### src/rtl/apb_master.sv
// APB requester: turns one command into a single APB transfer and returns a
// response (read data, slave error, timeout) through a valid/ready handshake.
module apb_master #(
  parameter int ADDR_W  = 32,
  parameter int DATA_W  = 32,
  parameter int TIMEOUT = 16
) (
  input  logic              pclk,
  input  logic              presetn,
  input  logic              cmd_valid,
  output logic              cmd_ready,
  input  logic              cmd_write,
  input  logic [ADDR_W-1:0] cmd_addr,
  input  logic [DATA_W-1:0] cmd_wdata,
  output logic              rsp_valid,
  input  logic              rsp_ready,
  output logic [DATA_W-1:0] rsp_rdata,
  output logic              rsp_err,
  output logic              rsp_timeout,
  output logic [ADDR_W-1:0] paddr,
  output logic [DATA_W-1:0] pwdata,
  output logic              pwrite,
  output logic              psel,
  output logic              penable,
  input  logic              pready,
  input  logic              pslverr,
  input  logic [DATA_W-1:0] prdata
);

  // state  | meaning
  // IDLE   | waiting for a command, cmd_ready high
  // SETUP  | psel high, penable low, one cycle
  // ACCESS | psel and penable high, waiting for pready or timeout
  // RESP   | response held until rsp_ready
  typedef enum logic [1:0] {
    ST_IDLE   = 2'd0,
    ST_SETUP  = 2'd1,
    ST_ACCESS = 2'd2,
    ST_RESP   = 2'd3
  } state_t;

  localparam int CNT_W = (TIMEOUT > 0) ? $clog2(TIMEOUT + 1) : 1;
  localparam logic [CNT_W-1:0] CNT_LAST = (TIMEOUT > 0) ? CNT_W'(TIMEOUT - 1) : '0;
  localparam logic [CNT_W-1:0] CNT_MAX  = '1;

  state_t              state_q, state_d;
  logic [ADDR_W-1:0]   paddr_q, paddr_d;
  logic [DATA_W-1:0]   pwdata_q, pwdata_d;
  logic                pwrite_q, pwrite_d;
  logic                psel_q, psel_d;
  logic                penable_q, penable_d;
  logic                rsp_valid_q, rsp_valid_d;
  logic [DATA_W-1:0]   rsp_rdata_q, rsp_rdata_d;
  logic                rsp_err_q, rsp_err_d;
  logic                rsp_timeout_q, rsp_timeout_d;
  logic [CNT_W-1:0]    wait_cnt_q, wait_cnt_d;

  always_ff @(posedge pclk or negedge presetn) begin
    if (!presetn) begin
      state_q       <= ST_IDLE;
      paddr_q       <= '0;
      pwdata_q      <= '0;
      pwrite_q      <= 1'b0;
      psel_q        <= 1'b0;
      penable_q     <= 1'b0;
      rsp_valid_q   <= 1'b0;
      rsp_rdata_q   <= '0;
      rsp_err_q     <= 1'b0;
      rsp_timeout_q <= 1'b0;
      wait_cnt_q    <= '0;
    end else begin
      state_q       <= state_d;
      paddr_q       <= paddr_d;
      pwdata_q      <= pwdata_d;
      pwrite_q      <= pwrite_d;
      psel_q        <= psel_d;
      penable_q     <= penable_d;
      rsp_valid_q   <= rsp_valid_d;
      rsp_rdata_q   <= rsp_rdata_d;
      rsp_err_q     <= rsp_err_d;
      rsp_timeout_q <= rsp_timeout_d;
      wait_cnt_q    <= wait_cnt_d;
    end
  end

  // Only unregistered output; gated by presetn so nothing is accepted in reset.
  assign cmd_ready = (state_q == ST_IDLE) && presetn;

  always_comb begin
    state_d       = state_q;
    paddr_d       = paddr_q;
    pwdata_d      = pwdata_q;
    pwrite_d      = pwrite_q;
    psel_d        = psel_q;
    penable_d     = penable_q;
    rsp_valid_d   = rsp_valid_q;
    rsp_rdata_d   = rsp_rdata_q;
    rsp_err_d     = rsp_err_q;
    rsp_timeout_d = rsp_timeout_q;
    wait_cnt_d    = wait_cnt_q;
    case (state_q)
      ST_IDLE: begin
        if (cmd_valid && cmd_ready) begin
          state_d   = ST_SETUP;
          paddr_d   = cmd_addr;
          pwrite_d  = cmd_write;
          pwdata_d  = cmd_write ? cmd_wdata : '0;
          psel_d    = 1'b1;
          penable_d = 1'b0;
        end
      end
      ST_SETUP: begin
        state_d    = ST_ACCESS;
        penable_d  = 1'b1;
        wait_cnt_d = '0;
      end
      ST_ACCESS: begin
        if (pready) begin
          state_d       = ST_RESP;
          psel_d        = 1'b0;
          penable_d     = 1'b0;
          rsp_valid_d   = 1'b1;
          rsp_rdata_d   = pwrite_q ? '0 : prdata;
          rsp_err_d     = pslverr;
          rsp_timeout_d = 1'b0;
        end else if ((TIMEOUT > 0) && (wait_cnt_q == CNT_LAST)) begin
          state_d       = ST_RESP;
          psel_d        = 1'b0;
          penable_d     = 1'b0;
          rsp_valid_d   = 1'b1;
          rsp_rdata_d   = '0;
          rsp_err_d     = 1'b1;
          rsp_timeout_d = 1'b1;
        end else if (wait_cnt_q != CNT_MAX) begin
          wait_cnt_d = wait_cnt_q + CNT_W'(1);
        end
      end
      ST_RESP: begin
        if (rsp_ready) begin
          state_d     = ST_IDLE;
          rsp_valid_d = 1'b0;
        end
      end
      default: state_d = ST_IDLE;
    endcase
  end

  assign paddr       = paddr_q;
  assign pwdata      = pwdata_q;
  assign pwrite      = pwrite_q;
  assign psel        = psel_q;
  assign penable     = penable_q;
  assign rsp_valid   = rsp_valid_q;
  assign rsp_rdata   = rsp_rdata_q;
  assign rsp_err     = rsp_err_q;
  assign rsp_timeout = rsp_timeout_q;

endmodule

### config.mk
export PLATFORM = ihp-sg13g2
export DESIGN_NAME = apb_master
export DESIGN_NICKNAME = d
export VERILOG_FILES = /design/src/rtl/apb_master.sv
export SDC_FILE = /design/constraint.sdc
export NUM_CORES = 1
export LEC_CHECK = 0
export BUFFER_PORTS_ARGS = -buffer_cell sg13g2_buf_2
export CAP_MARGIN = 20
export CELL_PAD_IN_SITES_DETAIL_PLACEMENT = 0
export CELL_PAD_IN_SITES_GLOBAL_PLACEMENT = 1
export CORE_UTILIZATION = 34
export DETAILED_ROUTE_END_ITERATION = 10
export PLACE_DENSITY = 0.73
export REMOVE_ABC_BUFFERS = 1
export SKIP_LAST_GASP = 1
export SLEW_MARGIN = 20
export SYNTH_ARGS = -nofsm -noshare
export SYNTH_HDL_FRONTEND = slang
export SYNTH_SLANG_ARGS = --single-unit
export TNS_END_PERCENT = 10
### constraint.sdc
create_clock -name pclk -period 1 [get_ports pclk]
set_input_delay 0.2 -clock pclk [delete_from_list [all_inputs] [get_ports pclk]]
set_output_delay 0.2 -clock pclk [all_outputs]
set_load 0.01 [all_outputs]
Word level (Yosys, flattened, before mapping)
Cells that the tools add are included.

Logic and storage cells: 63. Bits in registers: 109. Input bits: 103.

Multiplexer cells: 25. Reductions and logical operators: 15. $add $sub $neg: 1. Eq/ne operators: 11.

Operator list (count): 32-bit two-way mux (4); 5-bit two-way mux (3); 3-bit AND reduction (4); 5-bit case mux with 2 select lines (1); 1-bit two-way mux (9); 2-bit two-way mux (4); 2-bit inequality test (second input constant) (4); 2-bit case mux with 4 select lines (1); 2-bit nonzero test (4); 5-bit by 1-bit adder with 5-bit output (second input constant) (1); 5-bit by 4-bit equality test with 1-bit output (second input constant) (1); 5-bit inequality test (second input constant) (1); 2-bit equality test (second input constant) (2); 1-bit case mux with 2 select lines (2); 2-bit AND reduction (2); 4-bit AND reduction (1); 3-bit inequality test (second input constant) (1); 1-bit case mux with 3 select lines (1); 3-bit nonzero test (1); 2-bit by 1-bit equality test with 1-bit output (second input constant) (1); 1-bit logical AND (2); 2-bit zero test (1); 2-bit by 1-bit inequality test with 1-bit output (second input constant) (1).

Longest topological paths before layout
Word-level depth: 5. Depth in mapped cells: 6. Depth with buffers taken out: 3.

Worst setup path before layout
No wires, ideal clock.

Path type: reg2reg. Start point: register state_q[1]. End point: register paddr_q[10] (netlist: paddr[10]). Slack: 0.037 ns. Setup time: 0.122 ns. Data required time: 0.878 ns. Stages on the path, launching flop included: 6. Path buffers: 2. Data arrival time: 0.841 ns. Cell sequence: dfrbpq_1 > or2_1 > buf_4 > nor2_2 > buf_8 > mux2_1.

Cells in the longest elaborated chain, start to end: 4.

RTL lines: from (decl) (RTL line 46) `state_t state_q, state_d;`; from (signal assigned) (RTL line 72) `state_q <= state_d;`; 2-bit zero test (*) (RTL line 87, 101); 1-bit logical AND (RTL line 87) `assign cmd_ready = (state_q == ST_IDLE) && presetn;`; 1-bit logical AND (RTL line 103) `if (cmd_valid && cmd_ready) begin`; 2-bit AND reduction (no line) (*); to (signal assigned) (RTL line 73) `paddr_q <= paddr_d;`; to (decl) (RTL line 47) `logic [ADDR_W-1:0] paddr_q, paddr_d;`.

Mark *: on every way between the ends. The rest lies on a longest branch, timed or not. A chain may end at the register's enable or synchronous reset.

Final worst setup path
Start point: register state_q[0]. End point: output port cmd_ready.

Cells in the longest elaborated chain, start to end: 2.

RTL lines: 2-bit zero test (RTL line 87); 1-bit logical AND (RTL line 87); to (decl) (RTL line 11) `output logic cmd_ready,`.

No other way between the ends.

==> key figures <==
Run status
  • Status: finished, violations left
  • Failing checks: max-fanout violations, negative setup slack

Timing
  • RSZ-0062 raised after global routing: yes
  • Hold Fails Final Rpt: 0
  • Final Cycle Share: 103%
  • Fmax: roughly 0.97 GHz
  • Max-fanout violation count: 1
  • Slew HR: 91.0%
  • Max-slew violations: 0
  • Hold_ws: just over 0.07 ns
  • Clk_skew: ~0.0034 ns
  • Worst-Margin Slew: 0.225 ns
  • Endpoints failing setup: 1
  • Post-route minimum period: approximately 1.0 ns
  • Setup WS post-layout: -0.0321 ns

Cells and area
  • Commonest non-fill, non-tap cell in the layout: buf_2
  • ANT cells: 0
  • FILL cells: 1,440
  • Final core utilization: between 40% and 50%
  • Fin area: 11,900 um2
  • NumNets Final: approximately 800
  • Commonest non-fill, non-tap cells in the layout: 217 x buf_2, 106 x dfrbpq_1, 101 x o21ai_1
  • Share of post-route cells with drive strength above 1: 37.2%
  • Multi-input gate area: 2800 um2
  • Flip-flop and latch area: 5350 um2
  • Layout area overhead: 38.9%

Global routing
  • GRT Overall Usage: 7.38%
  • Total gr overflow: 0
  • Initial antenna violation count: 0
  • Number of global-route vias before repair: 4,531
  • First-pass GRT wire length: between 30 and 40 mm
  • Largest net degree at the start of global routing: 17

Yosys
  • Seq cells post-synth: 109
  • Cells after synthesis: 435
  • Syn. warnings: 1
  • Yosys cell types: 24
  • Area of the mapped netlist: 8580 um2
  • Syn Area/Cell: approximately 20 um2
  • Seq/Total Area, Yosys: between 60 and 70%

Critical path
  • Arrival time at the worst endpoint: 0.83 ns
  • Endpoint type of the worst setup path: primary output
  • Startpoint types: flop
  • Critical path fanouts, max: 3
  • CP Class: flop to primary output
  • Worst path required time: 0.80 ns

Routing
  • DRT Wirelength: approximately 21 mm
  • Metal3 WL post-DR: between 9 and 10 mm
  • Residual DRC count: 0
  • DR WL Metal4: about 180 um
  • Via density per instance: between 5 and 6
  • Routed Antenna Nets: 0
  • DR top layer: Metal4
  • Routed via count: 4,150
  • Drt wl/cell: 29.2 um
  • Iter 0 DRT Violations: 211
  • Drt first pass iters: 4
  • Metal2 WL: 11.0 mm

Power and ir drop
  • Leakage: between 800 and 900 nW
  • Final Power: roughly 0.018 W
  • Maximum VDD drop: 15.8 mV
  • Pwr dens: 1490 nW/um2

Die
  • # IOs: 206
  • Die Wd: 194 um
  • N_taps: 0
  • Core box area: 24,500 um2
  • Starting Density: between 30% and 40%
  • Rows: 41
  • Die ar.: 37,600 um2
  • Die Y-Extent: 194 um

Place
  • Gpl congestion: 0.560
  • I/O Buffers: 205
  • Final HPWL DP: around 17 mm
  • Place WS: 0.00269 ns
  • Placed Area: around 11,000 um2

CTS
  • Reg clk slew, reported paths: 0.03 ns
  • CTS tree: done
  • # hold bufs at CTS: 0
  • H-Tree Depth: 4
  • Skew-Pair Late Insertion Delay: around 0.30 ns
  • Root buf cell: buf_8
  • Clock Path Buffers: 2
  • Number of buffers created by CTS: 17
  • Clock Sinks: 109

Hold path
  • HP Class: primary input to flop

Flow run
  • Max cap viols: 0
-- state kept, by name, summed over array words and instances, names as in the netlist, 2 cells and up --
name and count:
paddr 32, pwdata 32, rsp_rdata 32, state_q 2, wait_cnt_q 5
-- per-stage QoR --
step | setup TNS [ns] | instances
after floorplan | -66.69 | 396
after global placement | 0 | 694
after detailed placement | 0 | 694
after CTS | -0.659 | 716
after global routing | -1.94 | 721
final | -0.0321 | 721
-- cells by family after synthesis --
family | after synthesis | share of synthesized area (%)
multiplexers | 33 | 6.98
AND/OR/NAND/NOR | 130 | 13.1
flip-flops | 109 | 62.3
buffers and inverters | 48 | 5.20
AO/OA/AOI/OAI | 115 | 12.4
-- report_power, final --
group,internal (W),switching (W)
clock network,0.00240,0.00122
logic,0.00238,0.00237
registers,0.00865,0.000736
total,0.0134,0.00433
-- layout make-up --
type	count	area share (%)
clock inverter	3	0.137
multi-input combinational	278	23.5
sequential	109	44.9
timing repair buffer	305	24.8
inverter	9	0.411
clock buffer	17	6.29
-- worst max-delay path, stage by stage (launching register included) --
cell	delay, ns
dfrbpq_2	0.20
buf_8	0.08
nor2_2	0.07
and2_1	0.10
buf_2	0.09
-- synth_stat cells --
library cell,number,area [um2]
nor3_1,3,27.2
nor2_1,2,14.5
buf_1,30,218
o21ai_1,101,916
nand3b_1,3,38.1
buf_2,1,9.07
a21o_1,1,12.7
a22oi_1,1,10.8
nand4_1,32,348
buf_4,2,29.0
or2_1,3,27.2
nor4_1,2,21.8
a221oi_1,3,43.5
a21oi_1,9,81.6
buf_8,6,142
dfrbpq_1,109,5340
nand3_1,2,18.1
and3_1,2,25.4
nand2_1,72,523
mux2_1,33,599
nor2_2,1,10.9
inv_1,9,49.0
and2_1,4,36.3
nor2b_1,4,36.3
-- final timing paths --
| check | slack [ns] | endpoint | start | cells past startpoint |
|---|---|---|---|---|
| worst max register to register | 0 | rsp_rdata[0] | state_q[1] | 6 |
| max in group asynchronous | 0.35 | rsp_rdata[14] | presetn | 5 |
| min in group asynchronous | 0.18 | pwdata[20] | presetn | 2 |
| worst max-delay path | -0.03 | cmd_ready | state_q[0] | 4 |
| worst min register to register | 0.28 | wait_cnt_q[4] | wait_cnt_q[4] | 2 |
| worst min-delay path | 0.07 | pwdata[21] | cmd_wdata[21] | 3 |
-- layer usage --
layer | GRT usage, % | up-vias
Metal2 | 17.8 | 1929
Metal1 | - | 2188
Metal4 | 0 | 0
Metal3 | 12.2 | 33
Metal5 | 0 | -
-- timing repair --
action                                  4_1_cts  5_1_grt
gates resized for setup                       6        5
endpoints found under the setup margin        1       37
endpoints found under the hold margin         0        0
setup buffers                                 2        5
pin swaps                                     1        4
Power figures use the tool's default switching activity.
